### config.mk
export PLATFORM = ihp-sg13g2
export DESIGN_NAME = stack_unit_flat
export DESIGN_NICKNAME = d
export VERILOG_FILES = /design/src/rtl/stack_unit_if.sv /design/src/rtl/stack_unit.sv /design/src/flat_wrapper.sv
export SDC_FILE = /design/constraint.sdc
export NUM_CORES = 1
export LEC_CHECK = 0
export BUFFER_PORTS_ARGS = -buffer_cell sg13g2_buf_2
export CAP_MARGIN = 40
export CORE_MARGIN = 18
export CORE_UTILIZATION = 60
export CTS_BUF_LIST = sg13g2_buf_8
export DETAILED_ROUTE_END_ITERATION = 7
export HOLD_SLACK_MARGIN = 0.03
export PLACE_DENSITY = 0.92
export SYNTH_ARGS = -nofsm -noshare
export SYNTH_HDL_FRONTEND = slang
export SYNTH_SLANG_ARGS = --single-unit
### constraint.sdc
create_clock -name clk -period 3.15 [get_ports clk]
set_input_delay 0.1575 -clock clk [delete_from_list [all_inputs] [get_ports clk]]
set_output_delay 0.1575 -clock clk [all_outputs]
set_load 0.02 [all_outputs]
### src/rtl/stack_unit_if.sv
// Request/response bundle between the decode stage and the hardware stack.
interface stack_unit_if #(
   parameter int DATA_W = 32,
   parameter int PTR_W  = 4
);
   logic              push;
   logic              pop;
   logic [DATA_W-1:0] push_data;
   logic              err_clr;
   logic [DATA_W-1:0] pop_data;
   logic              pop_valid;
   logic              full;
   logic              empty;
   logic [PTR_W:0]    count;
   logic              overflow;
   logic              underflow;
   logic              fault;

   modport master (
      output push, pop, push_data, err_clr,
      input  pop_data, pop_valid, full, empty, count, overflow, underflow, fault
   );

   modport slave (
      input  push, pop, push_data, err_clr,
      output pop_data, pop_valid, full, empty, count, overflow, underflow, fault
   );
endinterface

### src/rtl/stack_unit.sv
// Hardware LIFO for PUSH/POP instructions with sticky error flags and a
// FAULT state that freezes the stack until err_clr.
//
// state | meaning
// RUN   | push/pop requests serviced
// FAULT | a request was refused; stack frozen until err_clr
module stack_unit #(
   parameter int DATA_W = 32,
   parameter int DEPTH  = 16,
   parameter int PTR_W  = 4
) (
   input logic          clk,
   input logic          rst,
   stack_unit_if.slave  bus
);
   typedef enum logic {RUN, FAULT} state_t;

   state_t            state;
   logic [PTR_W:0]    count;
   logic [DATA_W-1:0] pop_data;
   logic              pop_valid;
   logic              overflow;
   logic              underflow;
   logic [DATA_W-1:0] mem [DEPTH];

   logic              full_i;
   logic              empty_i;
   logic [PTR_W-1:0]  top_idx;
   logic [PTR_W-1:0]  wr_idx;
   logic              wr_en;

   assign full_i  = (count == (PTR_W+1)'(DEPTH));
   assign empty_i = (count == '0);
   // Wraps to DEPTH-1 when full, which is exactly the top entry.
   assign top_idx = count[PTR_W-1:0] - PTR_W'(1);

   // Simultaneous push+pop replaces the top; a plain push appends.
   always_comb begin
      wr_idx = count[PTR_W-1:0];
      wr_en  = 1'b0;
      if (rst && state == RUN && bus.push) begin
         if (bus.pop) begin
            wr_idx = top_idx;
            wr_en  = !empty_i;
         end else begin
            wr_en  = !full_i;
         end
      end
   end

   // Storage is deliberately not reset.
   always_ff @(posedge clk) begin
      if (wr_en)
         mem[wr_idx] <= bus.push_data;
   end

   // Control FSM, occupancy counter and registered outputs.
   always_ff @(posedge clk) begin
      if (!rst) begin
         state     <= RUN;
         count     <= '0;
         pop_data  <= '0;
         pop_valid <= 1'b0;
         overflow  <= 1'b0;
         underflow <= 1'b0;
      end else begin
         pop_valid <= 1'b0;
         case (state)
            RUN: begin
               if (bus.push && bus.pop) begin
                  pop_valid <= 1'b1;
                  if (empty_i)
                     pop_data <= bus.push_data;
                  else
                     pop_data <= mem[top_idx];
               end else if (bus.push) begin
                  if (full_i) begin
                     overflow <= 1'b1;
                     state    <= FAULT;
                  end else begin
                     count <= count + 1'b1;
                  end
               end else if (bus.pop) begin
                  if (empty_i) begin
                     underflow <= 1'b1;
                     state     <= FAULT;
                  end else begin
                     pop_data  <= mem[top_idx];
                     count     <= count - 1'b1;
                     pop_valid <= 1'b1;
                  end
               end
            end
            FAULT: begin
               if (bus.err_clr) begin
                  state     <= RUN;
                  overflow  <= 1'b0;
                  underflow <= 1'b0;
               end
            end
            default: state <= RUN;
         endcase
      end
   end

   assign bus.pop_data  = pop_data;
   assign bus.pop_valid = pop_valid;
   assign bus.full      = full_i;
   assign bus.empty     = empty_i;
   assign bus.count     = count;
   assign bus.overflow  = overflow;
   assign bus.underflow = underflow;
   assign bus.fault     = (state == FAULT);
endmodule

### src/flat_wrapper.sv
// flat-port wrapper written by rule: the top's interface ports become plain ports
module stack_unit_flat 
#(
   parameter int DATA_W = 32,
   parameter int DEPTH  = 16,
   parameter int PTR_W  = 4
)
  (clk, rst, bus_push, bus_pop, bus_push_data, bus_err_clr, bus_pop_data, bus_pop_valid, bus_full, bus_empty, bus_count, bus_overflow, bus_underflow, bus_fault);
  stack_unit_if #(.DATA_W(DATA_W), .PTR_W(PTR_W)) bus_i ();
  input logic clk;
  input logic rst;
  input wire logic [$bits(bus_i.push)-1:0] bus_push;
  input wire logic [$bits(bus_i.pop)-1:0] bus_pop;
  input wire logic [$bits(bus_i.push_data)-1:0] bus_push_data;
  input wire logic [$bits(bus_i.err_clr)-1:0] bus_err_clr;
  output wire logic [$bits(bus_i.pop_data)-1:0] bus_pop_data;
  output wire logic [$bits(bus_i.pop_valid)-1:0] bus_pop_valid;
  output wire logic [$bits(bus_i.full)-1:0] bus_full;
  output wire logic [$bits(bus_i.empty)-1:0] bus_empty;
  output wire logic [$bits(bus_i.count)-1:0] bus_count;
  output wire logic [$bits(bus_i.overflow)-1:0] bus_overflow;
  output wire logic [$bits(bus_i.underflow)-1:0] bus_underflow;
  output wire logic [$bits(bus_i.fault)-1:0] bus_fault;
  assign bus_i.push = bus_push;
  assign bus_i.pop = bus_pop;
  assign bus_i.push_data = bus_push_data;
  assign bus_i.err_clr = bus_err_clr;
  assign bus_pop_data = bus_i.pop_data;
  assign bus_pop_valid = bus_i.pop_valid;
  assign bus_full = bus_i.full;
  assign bus_empty = bus_i.empty;
  assign bus_count = bus_i.count;
  assign bus_overflow = bus_i.overflow;
  assign bus_underflow = bus_i.underflow;
  assign bus_fault = bus_i.fault;
  stack_unit #(.DATA_W(DATA_W), .DEPTH(DEPTH), .PTR_W(PTR_W)) u_core (.clk(clk), .rst(rst), .bus(bus_i));
endmodule
# After elaboration in Yosys (flattened, before gate mapping)
# Memories as Yosys holds them, arrays and structs flattened.
# Cells that the tools add are included.
# totals
ff_bits,41
latch_bits,0
mem_bits_rw,512
mem_bits_ro,0
input_bits,37
n_memories,1
# op_classes
add_sub_neg,3
mul,0
div,0
n_lt_le_gt_ge,0
eq_ne,12
shifts,0
mux,36
bitwise,3
reduce_logical,13
# mem_list
memory,words,width,rd,rd_ports_with_merged_regs,write_ports,line_no,text
u_core.mem,16,32,1,0,1,stack_unit.sv:24,logic [DATA_W-1:0] mem [DEPTH];
# ops
cell,n
$mux W32,5
$mux W1,22
$mux W5,4
$ne A2 B2 Y1 const B,8
$reduce_and A5 Y1,2
$mux W4,2
$reduce_and A4 Y1,2
$ne A2 B1 Y1 const B,3
$pmux W1 S2,3
$add A5 B1 Y5 const B,1
$eq A5 B5 Y1 const B,1
$logic_not A5 Y1,1
$sub A5 B1 Y5 const B,1
$reduce_bool A2 Y1,2
$sub A4 B1 Y4 const B,1
$logic_and A1 B1 Y1,3
$not A1 Y1,3
$logic_not A1 Y1,2
$reduce_or A2 Y1,1

# Longest topological paths before layout
# Gate-level depths: netlist (run 1).
# depth
ltp_word,6
depth_mapped,12
mapped_depth_nobuf,7

# Least setup slack after synthesis (run 1)
# No wires, ideal clock.
# synth_timing
path_kind,reg2reg
start,"reg u_core.count[0], in the netlist u_core.bus.count[0]"
end,mem u_core.mem[1][19]
t_arrival_ns,1.392
required_time_ns,3.032
slack_ns,1.640
path_stages_with_launch,11
n_path_buf,4
period_less_slack_ns,1.510
cell_sequence,dfrbpq_1 -> buf_8 -> or2_1 -> buf_8 -> nor3_2 -> xnor2_1 -> nand2_2 -> nand2b_2 -> buf_8 -> buf_16 -> mux2_1
# synth_between
elab_chain_cells,6
word_cells_on_any_way,11
cone_classes,1 x add/sub; 1 x eq/ne; 6 x mux; 3 x reduce/logical
# synth_lines
element,line_no,text
"start, declared",stack_unit.sv:19,logic [PTR_W:0] count;
"start signal, assigned",stack_unit.sv:81,count <= count + 1'b1;
"start signal, assigned",stack_unit.sv:89,count <= count - 1'b1;
$eq A5 B5 Y1 or $logic_not A5 Y1 (tied branches),"stack_unit.sv:32, stack_unit.sv:33",
$logic_not A1 Y1 (on tied branches),"stack_unit.sv:46, stack_unit.sv:44",
$mux W1,stack_unit.sv:42,if (bus.pop) begin
$mux W1,stack_unit.sv:41,if (rst && state == RUN && bus.push) begin
$mux W1,stack_unit.sv:53,if (wr_en)
$mux W1 (implied by the code),stack_unit.sv:54,mem[wr_idx] <= bus.push_data;
"end, declared",stack_unit.sv:24,
# Several ways; a longest one is shown, not always the timed one.

# Worst setup path after layout (run 1)
# layout_timing
start,in rst
end,mem u_core.mem[4][5]
# layout_between
elab_chain_cells,5
word_cells_on_any_way,6
cone_classes,4 x mux; 2 x reduce/logical
# layout_lines
element,line_no,text
"start, declared",flat_wrapper.sv:11,input logic rst;
$logic_and A1 B1 Y1 (*) (2 in a row),stack_unit.sv:41,
$mux W1,stack_unit.sv:41,
$mux W1,stack_unit.sv:53,
$mux W1 (implied by the code),stack_unit.sv:54,
# Mark *: on every way between the ends. The rest lies on a longest branch, timed or not.

==> results.py, run 1 <==
metrics = {
    "place": {
        "place_ws_ps": 702,
        "port_buffers": 79,
        "place_area_um2": 53000,
        "dp.final_hpwl_um": 82000,
        "gp_congestion": 0.500,
    },
    "worst_setup_path": {
        "r2r_cells": 7,
        "reg2reg_slack_ps": 600,
        "path_class": "input port to flip-flop",
        "cp_max_fo": 8,
        "worstReg2RegStart": "u_core.bus.fault$_SDFF_PN0_",
        "crit_arrival_ps": 2850,
        "required_ps": 3380,
        "critPathLaunchType": "input port",
        "r2r_end": "u_core.mem[7][14]$_DFFE_PP_",
        "critPathCaptureType": "flip-flop",
    },
    "global_routing": {
        "grt_start_max_net_pins": 17,
        "gr-total-overflow": 0,
        "grt_usage_pct": 14.0,
        "grt_pass1_wl_um": 165000,
        "grt_antenna_before_repair": 0,
        "grt_pass1_vias": 20200,
    },
    "sta": {
        "finClkSkew_ps": 11.1,
        "hold_viol_final": 0,
        "min_period_ps": 2620,
        "fin_setup_tns_ps": 0,
        "finalWorstSetupSlack_ps": 532,
        "setup_viol": 0,
        "slew_viol_final": 0,
        "fanout_violations": 1,
        "relSlewSlack_pct": 66.9,
        "fin_crit_sh_pct": 83.1,
        "holdWs_ps": 82.1,
        "worst_pin_slew_ps": 829,
        "fmax_mhz": 382,
        "rsz0062_at_grt": "false",
    },
    "status": {
        "violations": "max-fanout violations",
        "outcome": "finished with violations",
    },
    "clock_network": {
        "cts_max_level": 4,
        "clk_path_buf_depth": 3,
        "insertion_delay_ps": 360,
        "postCtsResizedCells": 0,
        "cts_tree": "done",
        "clk_pin_slew_ps": 30,
        "clock_sinks": 553,
        "numCtsBuffers": 87,
        "postCtsSetupBuffers": 0,
        "cts-root-buf": "buf_8",
        "ctsHoldBuffers": 27,
    },
    "synthesis": {
        "syn_inst": 2233,
        "synthTopCellsByCount": "565 x mux2_1, 553 x dfrbpq_1, 176 x o21ai_1",
        "synth_top_area_share_pct": 55.2,
        "syn_area_um2": 49100,
        "synth_top_area_cell": "dfrbpq_1",
        "yosysMostFrequentCell": "mux2_1",
        "ys_seq_area_share_pct": 55.2,
        "syn_area_per_cell_um2": 22.0,
        "synth_cell_types": 35,
        "synthTopCellsByArea": "dfrbpq_1 55%, mux2_1 21%, o21ai_1 3.3%",
        "synthFlopType": "dfrbpq_1",
        "synth_seq_cells": 553,
        "ys_warn_count": 1,
    },
    "worst_hold_path": {
        "hold_depth": 2,
        "min_to": "u_core.mem[0][26]$_DFFE_PP_",
        "hold_path.startpoint": "bus_push_data[26]",
        "hp-class": "input port to flip-flop",
    },
    "power": {
        "seqPwrFrac_pct": 59.0,
        "peakVddDrop_v": 0.00791,
        "p_comb_share_pct": 22.3,
        "clock_power_share_pct": 18.7,
        "intPower_mw": 16.6,
        "power.density_nw_per_um2": 390,
        "power.leakage_nw": 1970,
        "swShare_pct": 23.8,
        "switching_power_mw": 5.18,
    },
    "floorplanning": {
        "nWellTaps": 0,
        "io_pins": 80,
        "die_h_um": 322,
        "die_w_um": 322,
        "dieArea_um2": 104000,
        "initial_core_util_pct": 60.6,
        "row_count": 75,
        "core_um2": 81000,
    },
    "final_layout": {
        "fin_nets": 3049,
        "diodes": 0,
        "drive_gt1_share_pct": 6.45,
        "multi_input_area_um2": 18900,
        "layout.area.seq_um2": 27100,
        "nFillCells": 3322,
        "final_util_pct": 68.9,
        "syn2layout_area_growth_pct": 13.6,
        "design_area_um2": 55800,
    },
    "route": {
        "drt_iter0_drc": 1725,
        "first_pass_iters": 5,
        "dr_total_vias": 20300,
        "finalWirelength_um": 112000,
        "post_drt_via_cell_ratio": 6.73,
        "route.detailed.drc": 0,
        "ant_nets": 0,
        "wl_per_cell_um": 37.1,
    },
    "run": {
        "drv_cap": 0,
    },
}
-- state kept, by name, summed over array words and instances, names as in the netlist --
register	flops
u_core.mem	512
u_core.bus.overflow	1
u_core.bus.underflow	1
u_core.bus.count	5
u_core.bus.fault	1
u_core.bus.pop_valid	1
u_core.bus.pop_data	32
-- worst max-delay path: stages --
cell	delay [ps]
dlygate4sd3_1	380
buf_2	110
buf_1	210
nand2b_1	170
o21ai_1	190
nand4_1	290
nor2_1	700
buf_1	400
mux2_1	240
-- power by group through the flow --
| stage | logic [mW] | registers [mW] | clock network, mW |
|---|---|---|---|
| after global routing | 5.16 | 13.0 | 4.30 |
| final | 4.85 | 12.8 | 4.08 |
| after global placement | 4.47 | 12.8 | 0 |
| after CTS | 4.73 | 12.8 | 4.03 |
| after floorplan | 3.37 | 12.7 | 0 |
| after detailed placement | 4.62 | 12.9 | 0 |
-- how the worst max path moves through the flow --
stage                                      from                           to  slack, ps
2_1_floorplan  u_core.bus.count[0]$_SDFFE_PN0P_  u_core.mem[1][19]$_DFFE_PP_       1640
6_report                                    rst   u_core.mem[4][5]$_DFFE_PP_        530
3_5_place_dp                                rst  u_core.mem[4][10]$_DFFE_PP_        700
5_1_grt                                     rst   u_core.mem[4][5]$_DFFE_PP_        520
4_1_cts                                     rst   u_core.mem[4][5]$_DFFE_PP_        650
3_3_place_gp                                rst   u_core.mem[4][6]$_DFFE_PP_        820
-- stage by stage --
step | total power, mW | cells
floorplan | 16.0 | 2785
global placement | 17.3 | 2893
detailed placement | 17.5 | 2893
CTS | 21.6 | 3019
global route | 22.4 | 3022
finish | 21.8 | 3022
-- routing by layer --
layer,GRT usage [%],up-vias,routed length [µm]
Metal2,34.3,9642,54100
Metal4,1.41,62,9990
Metal3,21.4,1254,47400
Metal1,-,9390,-
Metal5,0.136,-,715
-- cell type report --
cell class	instances	share of cell area (%)
Clock buffer	97	4.10
Clock inverter	2	0.0423
Inverter	28	0.273
Multi-Input combinational cell	1390	33.8
Sequential cell	553	48.6
Tie cell	553	7.20
Timing Repair Buffer	399	5.97
-- logic make-up after synthesis --
family          Yosys count  synth area share (%)
flops                   553                  55.2
other cells               1                0.0148
mux                     592                  23.0
buf+inv                 289                  6.33
compound gates          401                  8.36
xor+xnor                 13                 0.384
simple gates            384                  6.73
-- cell usage in the layout (no fill, tap or decap), drive strengths merged, types with 28 or more instances in the layout --
cell type | netlist | routed
nand3 | 28 | 28
mux2 | 565 | 565
dfrbpq | 553 | 553
and2 | 29 | 29
nand2b | 67 | 67
nand2 | 81 | 81
o21ai | 176 | 176
a221oi | 56 | 56
a21oi | 105 | 105
nor2 | 75 | 75
or2 | 43 | 43
dlygate4sd3 | 0 | 30
buf | 261 | 466
tiehi | 1 | 553
a22oi | 38 | 38
inv | 28 | 30
Power figures use the tool's default switching activity.
==> run 2: changes to the inputs <==
--- a/config.mk
+++ b/config.mk
@@ -5,14 +5,15 @@
 export SDC_FILE = /design/constraint.sdc
 export NUM_CORES = 1
 export LEC_CHECK = 0
+export ABC_AREA = 1
 export BUFFER_PORTS_ARGS = -buffer_cell sg13g2_buf_2
 export CAP_MARGIN = 40
 export CORE_MARGIN = 18
-export CORE_UTILIZATION = 60
+export CORE_UTILIZATION = 58
 export CTS_BUF_LIST = sg13g2_buf_8
 export DETAILED_ROUTE_END_ITERATION = 7
 export HOLD_SLACK_MARGIN = 0.03
-export PLACE_DENSITY = 0.92
+export PLACE_DENSITY = 0.91
 export SYNTH_ARGS = -nofsm -noshare
 export SYNTH_HDL_FRONTEND = slang
 export SYNTH_SLANG_ARGS = --single-unit
==> constraint.sdc (replaced) <==
create_clock -name clk -period 2.3 [get_ports clk]
set_input_delay 0.115 -clock clk [delete_from_list [all_inputs] [get_ports clk]]
set_output_delay 0.115 -clock clk [all_outputs]
set_load 0.02 [all_outputs]
==> run 2 against run 1 <==
Largest power group unchanged. Area after synthesis rose by 23%. Clock skew fell by 2.7 ps. Cell area rose by 18%. The flow still finishes with violations (max-fanout violations). Die area rose by 24%. Core utilization fell by 4.2 points. Wire length rose by 26%. Combinational power rose by 96%.
==> results.py, run 2 <==
metrics = {
    "status": {
        "outcome": "finished with violations",
        "violations": "max-fanout violations",
    },
    "final_layout": {
        "layout_commonest_cell": "nand2_1",
        "drive_gt1_share_pct": 20.3,
        "syn2layout_area_growth_pct": 9.82,
        "fin_nets": 4843,
        "final_util_pct": 64.7,
        "top_register": "u_core.mem",
        "final_cells": 4816,
        "top_regs": "u_core.mem: 512 flops, u_core.bus.pop_data: 32 flops, u_core.bus.count: 5 flops",
        "diodes": 0,
        "design_area_um2": 66000,
        "largest_reg_flops": 512,
        "final_cell_mix": "976 x nand2_1, 692 x nand2_2, 553 x dfrbpq_1, 553 x tiehi, 528 x buf_1",
    },
    "sta": {
        "slew_viol_final": 0,
        "fanout_violations": 1,
        "finClkSkew_ps": 8.41,
        "fin_crit_sh_pct": 96.7,
        "setup_viol": 0,
        "hold_viol_final": 0,
        "relSlewSlack_pct": 79.0,
        "fmax_mhz": 450,
        "worst_pin_slew_ps": 527,
        "fin_setup_tns_ps": 0,
        "min_period_ps": 2220,
        "holdWs_ps": 285,
    },
    "synthesis": {
        "ys_warn_count": 1,
        "syn_area_um2": 60100,
        "synth_top_area_share_pct": 45.1,
        "yosysMostFrequentCell": "nand2_1",
        "syn_area_per_cell_um2": 15.6,
        "synthTopCellsByCount": "977 x nand2_1, 691 x nand2_2, 553 x dfrbpq_1",
        "ys_seq_area_share_pct": 45.1,
        "synth_seq_cells": 553,
        "synthTopCellsByArea": "dfrbpq_1 45%, nand2_2 13%, nand2_1 12%",
        "syn_inst": 3861,
        "synth_cell_types": 27,
        "synth_top_area_cell": "dfrbpq_1",
        "synthFlopType": "dfrbpq_1",
    },
    "floorplanning": {
        "row_count": 84,
        "io_pins": 80,
        "die_w_um": 358,
        "core_um2": 102000,
        "initial_core_util_pct": 58.9,
        "nWellTaps": 0,
        "die_h_um": 358,
        "dieArea_um2": 128000,
    },
    "worst_hold_path": {
        "hp-class": "flip-flop to flip-flop",
        "min_to": "u_core.mem[6][19]$_DFFE_PP_",
        "hold_depth": 2,
        "hold_path.startpoint": "u_core.mem[6][19]$_DFFE_PP_",
    },
    "global_routing": {
        "use_metal4_pct": 1.52,
        "grt_start_max_net_pins": 17,
        "grt_antenna_before_repair": 0,
        "grt_pass1_wl_um": 213000,
        "grt_pass1_vias": 29100,
        "gr-total-overflow": 0,
        "use_metal3_pct": 22.2,
        "use_metal2_pct": 33.5,
        "grt-busiest-layer": "Metal2",
        "grt_usage_pct": 14.1,
    },
    "route": {
        "finalWirelength_um": 142000,
        "ant_nets": 0,
        "wl_per_cell_um": 29.4,
        "wl_metal4_um": 14900,
        "wl_metal3_um": 61300,
        "drt_iter0_drc": 2874,
        "route.detailed.drc": 0,
        "wirelength_metal2_um": 63900,
        "dr_total_vias": 30900,
        "post_drt_via_cell_ratio": 6.42,
        "first_pass_iters": 5,
    },
    "power": {
        "peakVddDrop_v": 0.0154,
        "power.density_nw_per_um2": 524,
        "power.leakage_nw": 2680,
    },
    "worst_setup_path": {
        "path_class": "flip-flop to flip-flop",
        "cp_max_fo": 8,
        "r2r_cells": 14,
        "critPathLaunchType": "flip-flop",
        "critPathCaptureType": "flip-flop",
        "worstReg2RegStart": "u_core.bus.count[2]$_SDFFE_PN0P_",
        "r2r_end": "u_core.mem[10][13]$_DFFE_PP_",
        "required_ps": 2540,
        "reg2reg_slack_ps": 80,
        "crit_arrival_ps": 2470,
    },
    "clock_network": {
        "cts-root-buf": "buf_8",
        "clock_sinks": 553,
        "insertion_delay_ps": 370,
        "clk_pin_slew_ps": 30,
        "cts_tree": "done",
        "clk_path_buf_depth": 3,
        "numCtsBuffers": 87,
        "cts_max_level": 4,
    },
    "run": {
        "drv_cap": 0,
    },
    "place": {
        "place_inst": 4664,
        "dp.final_hpwl_um": 105000,
        "place_area_um2": 62900,
        "port_buffers": 79,
        "gp_congestion": 0.501,
    },
}
run 2: layout make-up:
class	count	area, µm²
clock buffer	97	2290
timing repair buffer	730	6090
clock inverter	2	18.1
multi-input combinational	2817	26200
inverter	64	377
tie	553	4010
sequential	553	27100
fill	4855	36100
run 2: per-layer routing:
layer,part of all wire (%),up-vias
Metal3,43,2198
Metal2,45,14100
Metal1,-,14500
Metal4,11,117
Metal5,1.1,-
run 2: what timing repair did:
| action | in CTS | in global routing |
|---|---|---|
| hold endpoints to repair | 111 | 1 |
| resized for setup | 0 | 13 |
| pin swaps | 0 | 4 |
| setup buffers | 6 | 10 |
| hold buffers | 36 | 1 |
| endpoints found under the setup margin | 32 | 139 |
run 2: worst max path at each step:
stage | slack [ps] | endpoint | startpoint
after CTS | 30 | u_core.mem[1][28]$_DFFE_PP_ | u_core.bus.count[3]$_SDFFE_PN0P_
after global placement | -30 | u_core.mem[4][31]$_DFFE_PP_ | u_core.bus.count[2]$_SDFFE_PN0P_
after detailed placement | -120 | u_core.mem[4][31]$_DFFE_PP_ | u_core.bus.count[2]$_SDFFE_PN0P_
after floorplan | 720 | u_core.mem[4][24]$_DFFE_PP_ | u_core.bus.count[1]$_SDFFE_PN0P_
after global routing | -0.1 | u_core.mem[2][22]$_DFFE_PP_ | u_core.bus.count[2]$_SDFFE_PN0P_
final | 80 | u_core.mem[10][13]$_DFFE_PP_ | u_core.bus.count[2]$_SDFFE_PN0P_
run 2: kinds of logic after synthesis:
group           share of synthesized area (%)
xor+xnor                                0.193
other cells                            0.0121
compound gates                           3.93
simple gates                             39.4
buf+inv                                  11.5
flops                                    45.1
run 2: where the power goes:
part	internal (mW)	switching (mW)	total [mW]
Combinational	3.50	6.03	9.53
Clock	3.11	2.57	5.68
Sequential	17.9	1.47	19.4
Total	24.6	10.1	34.6
run 2: critical path: stages (launching register included):
cell and delay (ps):
dfrbpq_1 240, inv_2 90, buf_1 110, nand3_1 80
nor2_2 90, nand2_2 50, nand3_1 200, nor3_2 150
buf_2 140, buf_2 140, buf_4 160, buf_1 220
buf_1 230, nand4_1 150, nand2_2 60
run 2: stage by stage:
step	setup WS [ps]	power, mW
2_1_floorplan	724	26.1
3_3_place_gp	-26.1	28.2
3_5_place_dp	-125	28.6
4_1_cts	25.3	34.2
5_1_grt	-0.116	35.9
6_report	75.9	34.6
==> run 3: changes to the inputs <==
--- a/config.mk
+++ b/config.mk
@@ -8,12 +8,14 @@
 export ABC_AREA = 1
 export BUFFER_PORTS_ARGS = -buffer_cell sg13g2_buf_2
 export CAP_MARGIN = 40
+export CORE_ASPECT_RATIO = 1.75
 export CORE_MARGIN = 18
 export CORE_UTILIZATION = 58
 export CTS_BUF_LIST = sg13g2_buf_8
 export DETAILED_ROUTE_END_ITERATION = 7
 export HOLD_SLACK_MARGIN = 0.03
 export PLACE_DENSITY = 0.91
+export SLEW_MARGIN = 20
 export SYNTH_ARGS = -nofsm -noshare
 export SYNTH_HDL_FRONTEND = slang
 export SYNTH_SLANG_ARGS = --single-unit
==> run 3 against run 2 <==
The flow still finishes with violations (max-fanout violations). Critical path depth shrank 2. Global-route usage grew 0.65 points. Non-clock buffer count grew 16. Critical path type unchanged. Sequential power is essentially flat. Cell area grew 0.50%. Worst setup slack gained 72 ps. First-iteration DRC count grew 20%.
==> results.py, run 3 (synthesis results as in run 2) <==
metrics = {
    "sta": {
        "fanout_violations": 1,
        "fin_setup_tns_ps": 0,
        "min_period_ps": 2150,
        "fin_crit_sh_pct": 93.6,
        "finClkSkew_ps": 9.62,
        "fmax_mhz": 465,
        "setup_viol": 0,
        "hold_viol_final": 0,
        "slew_viol_final": 0,
        "relSlewSlack_pct": 78.5,
        "rsz0062_at_grt": "false",
        "worst_pin_slew_ps": 540,
    },
    "worst_hold_path": {
        "hp-class": "input port to flip-flop",
    },
    "power": {
        "peakVddDrop_v": 0.0181,
        "seqPwrFrac_pct": 55.7,
        "swShare_pct": 29.4,
        "p_comb_share_pct": 28.1,
        "power.leakage_nw": 2740,
        "intPower_mw": 24.7,
        "power.density_nw_per_um2": 526,
        "clock_power_share_pct": 16.2,
        "switching_power_mw": 10.3,
    },
    "clock_network": {
        "clk_pin_slew_ps": 30,
        "cts_max_level": 4,
        "numCtsBuffers": 87,
        "clk_path_buf_depth": 3,
        "clock_sinks": 553,
        "cts-root-buf": "buf_8",
        "insertion_delay_ps": 370,
        "cts_tree": "done",
    },
    "place": {
        "gp_congestion": 0.524,
        "dp.final_hpwl_um": 110000,
        "port_buffers": 79,
        "place_area_um2": 63400,
    },
    "worst_setup_path": {
        "cp_max_fo": 8,
        "critPathLaunchType": "flip-flop",
        "crit_family": "simple AND/OR/NAND/NOR gates",
        "crit_arrival_ps": 2390,
        "critPathCaptureType": "flip-flop",
        "cp_slowest_stage_delay_ps": 240,
        "path_cells": "nor2_2, nand2_1, nand2_1, nand2_2, a21oi_2, inv_2, nor2_2, buf_1, buf_2, buf_1, nand4_1, nand2_2",
        "cp_slowest_cell": "dfrbpq_1",
        "reg2reg_slack_ps": 150,
        "worst-path-buf-inv": 4,
        "required_ps": 2540,
        "path_class": "flip-flop to flip-flop",
    },
    "route": {
        "ant_nets": 0,
        "wl_metal3_um": 56800,
        "dr_total_vias": 32200,
        "drt_iter0_drc": 3439,
        "wl_per_cell_um": 30.5,
        "first_pass_iters": 5,
        "route.detailed.drc": 0,
        "finalWirelength_um": 148000,
        "wl_metal4_um": 22400,
        "post_drt_via_cell_ratio": 6.66,
        "wirelength_metal2_um": 67700,
    },
    "floorplanning": {
        "nWellTaps": 0,
        "die_w_um": 279,
        "dieArea_um2": 129000,
        "core_um2": 103000,
        "initial_core_util_pct": 58.5,
        "io_pins": 80,
        "row_count": 112,
        "die_h_um": 462,
    },
    "final_layout": {
        "top_regs": "u_core.mem: 512 flops, u_core.bus.pop_data: 32 flops, u_core.bus.count: 5 flops",
        "fin_nets": 4859,
        "drive_gt1_share_pct": 20.7,
        "nFillCells": 4729,
        "largest_reg_flops": 512,
        "syn2layout_area_growth_pct": 10.4,
        "top_register": "u_core.mem",
        "layout_commonest_cell": "nand2_1",
        "design_area_um2": 66400,
        "diodes": 0,
        "final_cell_mix": "977 x nand2_1, 691 x nand2_2, 553 x tiehi",
    },
    "status": {
        "outcome": "finished with violations",
        "violations": "max-fanout violations",
    },
    "global_routing": {
        "grt_usage_pct": 14.8,
        "grt_start_max_net_pins": 17,
        "grt_pass1_vias": 29200,
        "gr-total-overflow": 0,
        "grt_pass1_wl_um": 221000,
        "grt_antenna_before_repair": 0,
    },
    "run": {
        "drv_cap": 0,
    },
}
run 3: cell types whose count changed in the layout (fill, tap and decap cells not counted), sizes merged:
cell,delta
buf,+18
dlygate4sd3,-2
run 3: worst register-to-register path, stage delays in order, from the launching register on:
cell	delay, ps
dfrbpq_1	240
nor2_2	200
nand2_1	120
nand2_1	60
nand2_2	160
a21oi_2	170
inv_2	70
nor2_2	100
buf_1	180
buf_2	190
buf_1	240
nand4_1	230
nand2_2	70
run 3: power by group through the flow:
| stage | Clock, mW | Combinational (mW) | Sequential [mW] |
|---|---|---|---|
| 2_1_floorplan | 0 | 6.88 | 19.2 |
| 3_3_place_gp | 0 | 9.01 | 19.4 |
| 3_5_place_dp | 0 | 9.36 | 19.5 |
| 4_1_cts | 5.57 | 9.51 | 19.4 |
| 5_1_grt | 5.94 | 10.6 | 19.6 |
| 6_report | 5.68 | 9.81 | 19.4 |
run 3: through the flow:
stage               hold WS (ps)  total power, mW  instances  setup WS, ps  utilization, %
finish                      86.3             34.9       4832           148            64.5
CTS                         39.4             34.5       4830           123            64.5
floorplan                    263             26.1       4413           724               -
detailed placement           276             28.8       4695         -1.71            61.7
global route                37.0             36.2       4832          17.9            64.5
global placement             273             28.4       4695          46.6            61.7
run 3: cell type report:
class	count	area, µm²	area share (%)
flip-flops and latches	553	27100	40.8
multi-input cells	2817	26200	39.4
repair buffers	746	6420	9.68
tie cells	553	4010	6.05
clock buffers	97	2290	3.45
inverters	64	376	0.566
clock inverters	2	23.6	0.0355
run 3: timing repair:
action                                 CTS  global route
gates resized for setup                  0             7
hold buffers                            35             0
setup endpoints to repair               35            98
pin swaps                                2             1
endpoints found under the hold margin   89             0
setup buffers                            1             2
run 3: final timing paths:
path / from / to / cells past startpoint
max: u_core.bus.count[0]$_SDFFE_PN0P_ / u_core.mem[12][20]$_DFFE_PP_ / 12
min: bus_push_data[14] / u_core.bus.pop_data[14]$_SDFFE_PN0P_ / 5
max reg2reg: u_core.bus.count[0]$_SDFFE_PN0P_ / u_core.mem[12][20]$_DFFE_PP_ / 12
min reg2reg: u_core.mem[10][13]$_DFFE_PP_ / u_core.mem[10][13]$_DFFE_PP_ / 2
run 3: per-layer routing:
metal,vias to the layer above,share of wire (%),GRT usage [%]
Metal5,-,0.42,0.0700
Metal4,71,15,2.42
Metal3,2791,38,20.0
Metal2,14700,46,38.4
Metal1,14600,-,-
